$ cat config.mk
export PLATFORM = ihp-sg13g2
export DESIGN_NAME = pln_mem_arbiter
export DESIGN_NICKNAME = d
export VERILOG_FILES = /design/src/rtl/pln_mem_arbiter.sv
export SDC_FILE = /design/constraint.sdc
export NUM_CORES = 1
export LEC_CHECK = 0
export BUFFER_PORTS_ARGS = -buffer_cell sg13g2_buf_4
export CAP_MARGIN = 15
export CORE_ASPECT_RATIO = 2
export CORE_MARGIN = 20
export CORE_UTILIZATION = 40
export DETAILED_ROUTE_END_ITERATION = 6
export PLACE_DENSITY = 0.76
export SLEW_MARGIN = 20
export SYNTH_ARGS = -nofsm -noshare
export SYNTH_HDL_FRONTEND = slang
export SYNTH_SLANG_ARGS = --single-unit
$ cat constraint.sdc
create_clock -name clk -period 1.5 [get_ports clk]
set_clock_uncertainty 0.15 [all_clocks]
set_input_delay 0.3 -clock clk [delete_from_list [all_inputs] [get_ports clk]]
set_output_delay 0.3 -clock clk [all_outputs]
set_load 0.05 [all_outputs]
$ cat src/rtl/pln_mem_arbiter.sv
// rtl/pln_mem_arbiter.sv - single-port RAM arbiter for fetch, CPU data and DMA requesters
// Optional feature macro: PLN_ARB_RR_EN (round-robin arbitration; fixed priority dm > if > dma when undefined)
module pln_mem_arbiter #(
    parameter int ADDR_W = 16,
    parameter int DATA_W = 16,
    parameter int RD_LAT = 2
) (
    input  logic              clk,
    input  logic              rst_n,
    // instruction fetch (read-only)
    input  logic              if_req,
    input  logic [ADDR_W-1:0] if_addr,
    output logic              if_gnt,
    output logic              if_done,
    output logic [DATA_W-1:0] if_rdata,
    // CPU data
    input  logic              dm_req,
    input  logic              dm_we,
    input  logic [ADDR_W-1:0] dm_addr,
    input  logic [DATA_W-1:0] dm_wdata,
    output logic              dm_gnt,
    output logic              dm_done,
    output logic [DATA_W-1:0] dm_rdata,
    // DMA / debug loader
    input  logic              dma_req,
    input  logic              dma_we,
    input  logic [ADDR_W-1:0] dma_addr,
    input  logic [DATA_W-1:0] dma_wdata,
    output logic              dma_gnt,
    output logic              dma_done,
    output logic [DATA_W-1:0] dma_rdata,
    // RAM port
    output logic              ram_en,
    output logic              ram_we,
    output logic [ADDR_W-1:0] ram_addr,
    output logic [DATA_W-1:0] ram_wdata,
    input  logic [DATA_W-1:0] ram_rdata,
    output logic              busy
);

    typedef enum logic [1:0] {
        S_IDLE   = 2'd0,
        S_ACCESS = 2'd1,
        S_WAIT   = 2'd2,
        S_DONE   = 2'd3
    } state_t;

    // requester IDs double as the round-robin search order
    localparam logic [1:0] ID_DM  = 2'd0;
    localparam logic [1:0] ID_IF  = 2'd1;
    localparam logic [1:0] ID_DMA = 2'd2;

    localparam logic [2:0] WAIT_LOAD = 3'(RD_LAT - 1);

    state_t            state_q, state_d;
    logic [2:0]        cnt_q, cnt_d;
    logic [1:0]        owner_q, owner_d;
    logic              we_q, we_d;
    logic [ADDR_W-1:0] addr_q, addr_d;
    logic [DATA_W-1:0] wdata_q, wdata_d;

    logic              win_valid;
    logic [1:0]        win_id;
    logic              grant;
    logic              in_done;

`ifdef PLN_ARB_RR_EN
    logic [1:0]        last_q, last_d;
    logic [2:0]        req_vec;
    logic [1:0]        cand;

    function automatic logic [1:0] next_id(input logic [1:0] id);
        return (id == ID_DMA) ? ID_DM : id + 2'd1;
    endfunction

    // round-robin: search starts at the requester after the last one granted
    always_comb begin
        win_valid = 1'b0;
        win_id    = ID_DM;
        req_vec   = {dma_req, if_req, dm_req};
        cand      = next_id(last_q);
        for (int k = 0; k < 3; k++) begin
            if (!win_valid && req_vec[cand]) begin
                win_valid = 1'b1;
                win_id    = cand;
            end
            cand = next_id(cand);
        end
    end
`else
    // fixed priority dm > if > dma; dma may starve under continuous dm/if traffic
    always_comb begin
        win_valid = 1'b1;
        win_id    = ID_DM;
        if (dm_req) begin
            win_id = ID_DM;
        end else if (if_req) begin
            win_id = ID_IF;
        end else if (dma_req) begin
            win_id = ID_DMA;
        end else begin
            win_valid = 1'b0;
        end
    end
`endif

    // grants only in IDLE; rst_n gating keeps gnt low while reset is asserted
    assign grant   = (state_q == S_IDLE) && rst_n && win_valid;
    assign dm_gnt  = grant && (win_id == ID_DM);
    assign if_gnt  = grant && (win_id == ID_IF);
    assign dma_gnt = grant && (win_id == ID_DMA);

    // next-state logic: capture the winning access, count RAM latency, complete
    always_comb begin
        state_d = state_q;
        cnt_d   = cnt_q;
        owner_d = owner_q;
        we_d    = we_q;
        addr_d  = addr_q;
        wdata_d = wdata_q;
`ifdef PLN_ARB_RR_EN
        last_d  = last_q;
`endif
        unique case (state_q)
            S_IDLE: begin
                if (grant) begin
                    owner_d = win_id;
                    state_d = S_ACCESS;
`ifdef PLN_ARB_RR_EN
                    last_d  = win_id;
`endif
                    unique case (win_id)
                        ID_DM: begin
                            we_d    = dm_we;
                            addr_d  = dm_addr;
                            wdata_d = dm_wdata;
                        end
                        ID_DMA: begin
                            we_d    = dma_we;
                            addr_d  = dma_addr;
                            wdata_d = dma_wdata;
                        end
                        default: begin
                            we_d    = 1'b0;
                            addr_d  = if_addr;
                            wdata_d = '0;
                        end
                    endcase
                end
            end
            S_ACCESS: begin
                if (RD_LAT > 1) begin
                    state_d = S_WAIT;
                    cnt_d   = WAIT_LOAD;
                end else begin
                    state_d = S_DONE;
                end
            end
            S_WAIT: begin
                if (cnt_q <= 3'd1) begin
                    cnt_d   = 3'd0;
                    state_d = S_DONE;
                end else begin
                    cnt_d   = cnt_q - 3'd1;
                end
            end
            default: begin
                state_d = S_IDLE;
            end
        endcase
    end

    // state and access registers; reset abandons any in-flight access
    always_ff @(posedge clk or negedge rst_n) begin
        if (!rst_n) begin
            state_q <= S_IDLE;
            cnt_q   <= 3'd0;
            owner_q <= ID_DM;
            we_q    <= 1'b0;
            addr_q  <= '0;
            wdata_q <= '0;
        end else begin
            state_q <= state_d;
            cnt_q   <= cnt_d;
            owner_q <= owner_d;
            we_q    <= we_d;
            addr_q  <= addr_d;
            wdata_q <= wdata_d;
        end
    end

`ifdef PLN_ARB_RR_EN
    // last-granted pointer resets to dma so the first search order is dm, if, dma
    always_ff @(posedge clk or negedge rst_n) begin
        if (!rst_n) begin
            last_q <= ID_DMA;
        end else begin
            last_q <= last_d;
        end
    end
`endif

    assign ram_en    = (state_q == S_ACCESS);
    assign ram_we    = ram_en && we_q;
    assign ram_addr  = addr_q;
    assign ram_wdata = wdata_q;
    assign busy      = (state_q != S_IDLE);

    // completion pulse to the owner; read data passes through only for reads
    assign in_done   = (state_q == S_DONE);
    assign dm_done   = in_done && (owner_q == ID_DM);
    assign if_done   = in_done && (owner_q == ID_IF);
    assign dma_done  = in_done && (owner_q == ID_DMA);
    assign dm_rdata  = (dm_done  && !we_q) ? ram_rdata : '0;
    assign if_rdata  = (if_done  && !we_q) ? ram_rdata : '0;
    assign dma_rdata = (dma_done && !we_q) ? ram_rdata : '0;

endmodule

==> run metrics, run 1 <==
final non-filler cell area=8080 um2; drt first pass iters=4; initial cell density of the core=41.7%; sequential-to-total area share from yosys stat=43.9%; total chip power=5.78 mW; Final setup viols=28; IO buf count=191; GRT Residual Overflow=0; critical path class=reg2out; post-route ant nets=0; root buf cell=buf_8; LEAKAGE=265 nW; Reg clk slew, reported paths=30 ps; startpoint type of the worst setup path=flip-flop; Slew @ Worst Pin=238 ps; Max VDD drop=5.40 mV; Hold Buf Count CTS=0; nets@finish=602; slew margin rel.=90.5%; DP HPWL=13000 um; post-layout util=75.6%; DRC Markers=0; Area growth, synth to finish=81.1%; vias in the first global route=2799; Multi-input gate area=2250 um2; worst skew pair latency=170 ps; layout cell share with drive strength beyond 1=46.7%; final period utilization=102%; Site Rows=38; Gate Count Post-Synth=266; n_diodes=0; # Taps=0; area leader, netlist=dfrbpq_1; max-slew violation count=0; Fill cells=454; post-synth cell types=24; Avg Synthesized Cell Area=16.8 um2; global placer's final weighted congestion=0.600; Max clock buf depth=2; placed cell area=7240 um2; initial antenna violation count=0; total core area=10700 um2; fin worst setup slack=-35.9 ps; max-fanout violation count=0; Synth Warn #=1; register area=1970 um2; worst min-delay path category=reg2reg; Die Ht=189 um; syn nets=369; crit path DAT=1090 ps; Synth area leaders=dfrbpq_1 44%, mux2_1 14%, and2_1 14%; dpl ws=39.3 ps; htree depth=3; initial DRC count=125; Post-Synthesis Cell Area=4460 um2; final WL=15800 um; #FFs+latches synth=40; Top Metal Used=Metal4; Maximum Capacitance Violations=0; final hold viol count=0; CTS Buf Count=9; routed via count=2695; area share of the largest cell type after synthesis=43.9%; routed wire length per instance=31.8 um; worst-path maximum fanout=8; largest net degree at the start of global routing=9; pwr dens=715 nW/um2; failing checks=negative setup slack; first-pass GRT wire length=22100 um; f_max=651 MHz; CP Capture Type=output port; status=finished, violations left; hold_ws=133 ps; CP required=1050 ps; Metal4 WL=387 um; CTS tree=done; GRT Util Overall=9.79%; Metal2 WL=8390 um; Die Span X=115 um; routed wl Metal3=7010 um; full die area=21700 um2; RSZ-0062 raised after global routing=true; Tmin final=1540 ps; vias per cell=5.42; num ports=192; Sink Count=40
cells by family after synthesis:
kind of cell | share of synthesized area, %
AOI/OAI and AO/OA | 9.61
buffers and inverters | 5.98
DFF | 43.9
muxes | 13.8
and+or+nand+nor | 26.6
power by group:
part           internal, mW  switching [mW]
combinational          1.22            1.56
sequential             2.11           0.194
clock                 0.439           0.262
total                  3.76            2.01
per-layer routing:
layer / vias up / global-route usage [%]
Metal1: 1407 / -
Metal2: 1241 / 24.8
Metal3: 47 / 15.0
Metal4: 0 / 0.256
Metal5: - / 0
placed cells by master (no fill, tap or decap), types with 3 or more instances in the layout:
cell type,instances
buf_1,33
buf_4,146
mux2_1,34
nand2b_1,23
inv_1,3
nor2b_1,3
nand2_1,18
nor2_1,6
and2_2,4
buf_2,11
dfrbpq_1,37
o21ai_1,3
a22oi_1,33
dfrbpq_2,3
buf_8,59
nor3_2,4
and2_1,63
stage by stage:
| step | TNS (ps) | instances |
|---|---|---|
| 2_1_floorplan | 0 | 266 |
| 3_3_place_gp | 0 | 472 |
| 3_5_place_dp | 0 | 472 |
| 4_1_cts | -349 | 491 |
| 5_1_grt | -3760 | 497 |
| 6_report | -400 | 497 |
area by class of cell:
| type | count | share of cell area (%) |
|---|---|---|
| Clock buffer | 9 | 2.63 |
| Inverter | 3 | 0.202 |
| Multi-Input combinational cell | 205 | 27.8 |
| Sequential cell | 40 | 24.3 |
| Timing Repair Buffer | 240 | 45.0 |
final timing paths:
kind,start,to,slack [ps],cells after the start
worst max-delay path,owner_q[0],dm_rdata[4],-40,5
worst min-delay path,cnt_q[2],cnt_q[2],130,2
worst max register to register,state_q[0],ram_wdata[6],190,6
worst min register to register,cnt_q[2],cnt_q[2],130,2
max in group asynchronous,rst_n,ram_wdata[10],470,3
min in group asynchronous,rst_n,ram_wdata[7],190,1
synth_stat cells (all sizes together):
cell / n
dfrbpq: 40
nor2: 8
nor3: 4
buf: 18
or2: 1
nand3: 2
and3: 1
o21ai: 3
nor2b: 5
inv: 3
mux2: 34
and2: 67
nand2b: 23
a22oi: 33
nand2: 18
nand3b: 1
or3: 1
a21oi: 2
a21o: 2
worst max-delay path, stage by stage (launching register included):
cell and delay, ps:
dfrbpq_2 180, nand3b_1 170, nor3_2 160, buf_4 170, and2_1 130, buf_8 100
registers in the layout, summed over array words and instances (netlist names):
register	flops
state_q	2
owner_q	2
we_q	1
ram_wdata	16
cnt_q	3
ram_addr	16
repair_timing:
action / 4_1_cts / 5_1_grt
pin swaps: 33 / 22
setup buffers: 10 / 7
endpoints found under the hold margin: 0 / 0
gates resized for setup: 35 / 37
endpoints found under the setup margin: 40 / 63
cloned: 0 / 0
Power figures use the tool's default switching activity.
==> inputs of run 2 (changes only) <==
--- a/config.mk
+++ b/config.mk
@@ -12,6 +12,7 @@
 export CORE_UTILIZATION = 40
 export DETAILED_ROUTE_END_ITERATION = 6
 export PLACE_DENSITY = 0.76
+export SKIP_LAST_GASP = 1
 export SLEW_MARGIN = 20
 export SYNTH_ARGS = -nofsm -noshare
 export SYNTH_HDL_FRONTEND = slang
==> run 2 against run 1 <==
Net effect: the run still ends with negative setup slack unresolved; combinational power barely moved; cell count unchanged; sequential power about the same; critical path type unchanged; maximum frequency shrank 0.12%; largest power group unchanged; total power shrank 0.15%; wire length is 0.29% lower; clock power about the same; setup slack lost 1.8 ps; core utilization shrank 0.31 points; hold slack barely moved; sequential cell count did not move.
==> run metrics, run 2 (synthesis results as in run 1) <==
status=finished, violations left; failing checks=negative setup slack; max-slew violation count=0; Max VDD drop=5.40 mV; Hold Buf Count CTS=0; vias per cell=5.40; sum of negative setup slack=-571 ps; worst min-delay path category=reg2reg; startpoint type of the worst setup path=flip-flop; htree depth=3; worst-path maximum fanout=8; vias in the first global route=2799; RSZ-0062 raised after global routing=true; slew margin rel.=90.5%; Final setup viols=31; nets@finish=602; # Taps=0; DRC Markers=0; commonest non-fill, non-tap cell in the layout=buf_4; fin worst setup slack=-37.7 ps; Maximum Capacitance Violations=0; largest net degree at the start of global routing=9; routed via count=2682; full die area=21700 um2; f_max=650 MHz; Die Ht=189 um; Max clock buf depth=2; CTS Buf Count=9; root buf cell=buf_8; total chip power=5.77 mW; first-pass GRT wire length=22100 um; total core area=10700 um2; post-route ant nets=0; drt first pass iters=4; critical path class=reg2out; CTS tree=done; Tmin final=1540 ps; num ports=192; Area growth, synth to finish=80.4%; crit path DAT=1090 ps; initial cell density of the core=41.7%; Slew @ Worst Pin=239 ps; layout cell share with drive strength beyond 1=46.1%; CP Capture Type=output port; final hold viol count=0; most frequent cells in the layout=149 x buf_4, 65 x and2_1, 56 x buf_8, 37 x dfrbpq_1; WP buf/inv=2; Top delay family on crit path=simple AND/OR/NAND/NOR gates; LEAKAGE=265 nW; GRT Util Overall=9.79%; register area=1970 um2; initial antenna violation count=0; Site Rows=38; final period utilization=103%; IO buf count=191; n_diodes=0; Sink Count=40; CP required=1050 ps; routed wire length per instance=31.7 um; worst skew pair latency=170 ps; Fill cells=460; global placer's final weighted congestion=0.600; worst path cell trace=nand3b_1 -> nor3_2 -> buf_4 -> and2_1 -> buf_8; pwr dens=717 nW/um2; DP HPWL=13000 um; Multi-input gate area=2250 um2; Reg clk slew, reported paths=30 ps; max-fanout violation count=0; final WL=15700 um; GRT Residual Overflow=0; max incr delay on CP=180 ps; Die Span X=115 um; Critical Path Slowest Stage Cell=dfrbpq_2; initial DRC count=153
-- run 2: cell types whose count changed in the layout (fill, tap and decap cells not counted) --
cell    delta
buf_4      +3
buf_8      -3
and2_1     +2
and2_2     -2
buf_1      +1
buf_2      -1
-- run 2: area by class of cell --
cell class,count,share of cell area (%)
flip-flops and latches,40,24.4
repair buffers,240,44.8
inverters,3,0.203
multi-input cells,205,27.9
clock buffers,9,2.64
-- run 2: per-layer routing --
metal / track usage [%] / up-vias / wire length (um)
Metal4: 0.256 / 0 / 514
Metal1: - / 1408 / -
Metal3: 15.0 / 60 / 6960
Metal5: 0 / - / 0
Metal2: 24.8 / 1214 / 8270
-- run 2: final timing paths --
| check | startpoint | to | slack (ps) | cells after the start |
|---|---|---|---|---|
| min reg2reg | cnt_q[2] | cnt_q[2] | 130 | 2 |
| max reg2reg | state_q[0] | ram_wdata[6] | 200 | 6 |
| max | owner_q[0] | dm_rdata[4] | -40 | 5 |
| max in group asynchronous | rst_n | ram_wdata[10] | 470 | 3 |
| min in group asynchronous | rst_n | ram_wdata[7] | 190 | 1 |
| min | cnt_q[2] | cnt_q[2] | 130 | 2 |
-- run 2: worst register-to-register path, delay by kind of cell (launching register included) --
kind          cells  stage delay (ps)
buf+inv           3              410
mux               1              150
flops             1              180
simple gates      2              280
-- run 2: timing repair --
action,in CTS,in global routing
endpoints found under the setup margin,40,63
gates resized for setup,35,31
setup buffers,10,7
pin swaps,33,19
-- run 2: through the flow --
stage               instances  utilization [%]  hold slack, ps  cell area [um2]  setup WS (ps)
global placement          472             67.7             123             7240           79.9
global route              497             75.3             161             8050           -117
detailed placement        472             67.7             128             7240           39.3
CTS                       491             73.0             135             7800          -23.8
finish                    497             75.3             133             8050          -37.7
floorplan                 266                -             110             4460           50.2
-- run 2: power breakdown --
part / total (mW) / switching [mW] / internal (mW)
Sequential: 2.30 / 0.193 / 2.11
Combinational: 2.77 / 1.56 / 1.21
Clock: 0.701 / 0.262 / 0.439
Total: 5.77 / 2.01 / 3.76
==> inputs of run 3 (changes only) <==
--- a/config.mk
+++ b/config.mk
@@ -11,7 +11,9 @@
 export CORE_MARGIN = 20
 export CORE_UTILIZATION = 40
 export DETAILED_ROUTE_END_ITERATION = 6
+export MAX_ROUTING_LAYER = Metal4
 export PLACE_DENSITY = 0.76
+export SETUP_SLACK_MARGIN = 0.2
 export SKIP_LAST_GASP = 1
 export SLEW_MARGIN = 20
 export SYNTH_ARGS = -nofsm -noshare
==> run 3 against run 2 <==
Net effect: critical path depth up 1; total power grew 6.6%; sequential share of layout area decreased by 1.4 points; maximum frequency fell by 0.87%; first-iteration DRC count increased by 7.8%; cell count increased by 4.4%; combinational power is 10% higher; largest cell class unchanged; hold slack gained 10 ps; largest power group unchanged; sequential power is essentially flat; critical path type unchanged; the run still ends with negative setup slack unresolved; global-route usage is 3.9 points higher.
==> run metrics, run 3 (synthesis results as in run 1) <==
status=finished, violations left; slew margin rel.=90.7%; first-pass GRT wire length=22500 um; final period utilization=103%; CTS Buf Count=9; Sink Count=40; CP required=1050 ps; DRC Markers=0; post-layout util=80.1%; largest net degree at the start of global routing=9; Flop pwr share=37.6%; final hold viol count=0; CTS tree=done; Maximum Capacitance Violations=0; crit path DAT=1100 ps; vias per cell=5.28; Metal4 WL=427 um; Final setup viols=30; Site Rows=38; Area growth, synth to finish=91.7%; IO buf count=191; GRT Residual Overflow=0; Max clock buf depth=2; Metal2 WL=8830 um; max-fanout violation count=0; worst-path maximum fanout=3; initial cell density of the core=41.7%; commonest non-fill, non-tap cell in the layout=buf_4; Psw=2.10 mW; startpoint type of the worst setup path=flip-flop; nets@finish=617; worst min-delay path category=reg2reg; hold_ws=143 ps; routed wire length per instance=31.1 um; DP HPWL=13000 um; Inst Count DP=473; CP Capture Type=output port; Die Span X=115 um; Comb power frac=49.8%; GRT Util Overall=13.7%; dpl ws=61.9 ps; Clock Power Share=12.6%; Slew @ Worst Pin=233 ps; drt first pass iters=4; fin cells=519; # Taps=0; routed via count=2739; Die Ht=189 um; final WL=16100 um; Int Pwr=4.05 mW; Hold Buf Count CTS=0; post-route ant nets=0; routed wl Metal3=6880 um; f_max=645 MHz; failing checks=negative setup slack; n_diodes=0; global placer's final weighted congestion=0.777; Tmin final=1550 ps; worst skew pair latency=170 ps; initial antenna violation count=0; Net Sw Frac=34.2%; LEAKAGE=248 nW; Reg clk slew, reported paths=30 ps; vias in the first global route=2792; num ports=192; Max VDD drop=7.21 mV; RSZ-0062 raised after global routing=true; htree depth=3; critical path class=reg2out; max-slew violation count=0; root buf cell=buf_8; fin worst setup slack=-51.1 ps; pwr dens=719 nW/um2; layout cell share with drive strength beyond 1=54.5%; total core area=10700 um2; most frequent cells in the layout=137 x buf_4, 77 x buf_8, 48 x buf_1, 41 x and2_2, 36 x dfrbpq_1; full die area=21700 um2; initial DRC count=165
## run 3: changes by cell type in the layout (fill, tap and decap cells not counted), moves of 4 or more
cell,change
and2_1,-39
and2_2,+39
buf_8,+21
buf_1,+14
buf_4,-12
nor2_1,-4
nor2_2,+4
## run 3: worst max-delay path: stages (launching register included)
cell and delay (ps):
dfrbpq_2 180, nand3b_1 190, nor3_2 150, buf_2 130
buf_1 80, and2_2 110, buf_8 90
## run 3: layout make-up
class	count	area, um2
clock buffer	16	263
fill	425	2130
inverter	3	18.1
multi-input combinational	205	2340
sequential	40	1970
timing repair buffer	255	3970
## run 3: routing by layer
metal / vias to the layer above / global-route usage [%] / part of all wire (%)
Metal3: 67 / 14.5 / 43
Metal1: 1445 / - / -
Metal2: 1227 / 26.3 / 55
Metal5: - / - / 0
Metal4: 0 / 0.0427 / 2.6
## run 3: path summary, 6_finish.rpt
path | end | cells after the start | from | slack, ps
worst min-delay path | cnt_q[2] | 2 | cnt_q[2] | 140
min in group asynchronous | ram_wdata[7] | 1 | rst_n | 190
worst min register to register | cnt_q[2] | 2 | cnt_q[2] | 140
worst max-delay path | dma_rdata[8] | 6 | owner_q[0] | -50
worst max register to register | ram_addr[13] | 10 | state_q[1] | 170
max in group asynchronous | ram_addr[11] | 3 | rst_n | 520
## run 3: stage by stage
stage | setup TNS [ps] | area (um2) | total power, mW
floorplan | 0 | 4550 | 3.89
global placement | 0 | 7320 | 4.87
detailed placement | 0 | 7320 | 4.91
CTS | -129 | 8200 | 5.90
global route | -3140 | 8550 | 6.39
finish | -667 | 8550 | 6.15
## run 3: power by group through the flow
stage	Sequential, mW	Clock, mW	Combinational [mW]
final	2.31	0.776	3.06
after floorplan	2.90	0	0.991
after CTS	2.30	0.791	2.80
after global placement	2.30	0	2.57
after detailed placement	2.31	0	2.60
after global routing	2.35	0.838	3.19
## run 3: timing repair
item | CTS | global route
resized for setup | 67 | 40
endpoints found under the setup margin | 58 | 88
setup buffers | 16 | 14
endpoints found under the hold margin | 0 | 0
pin swaps | 26 | 21
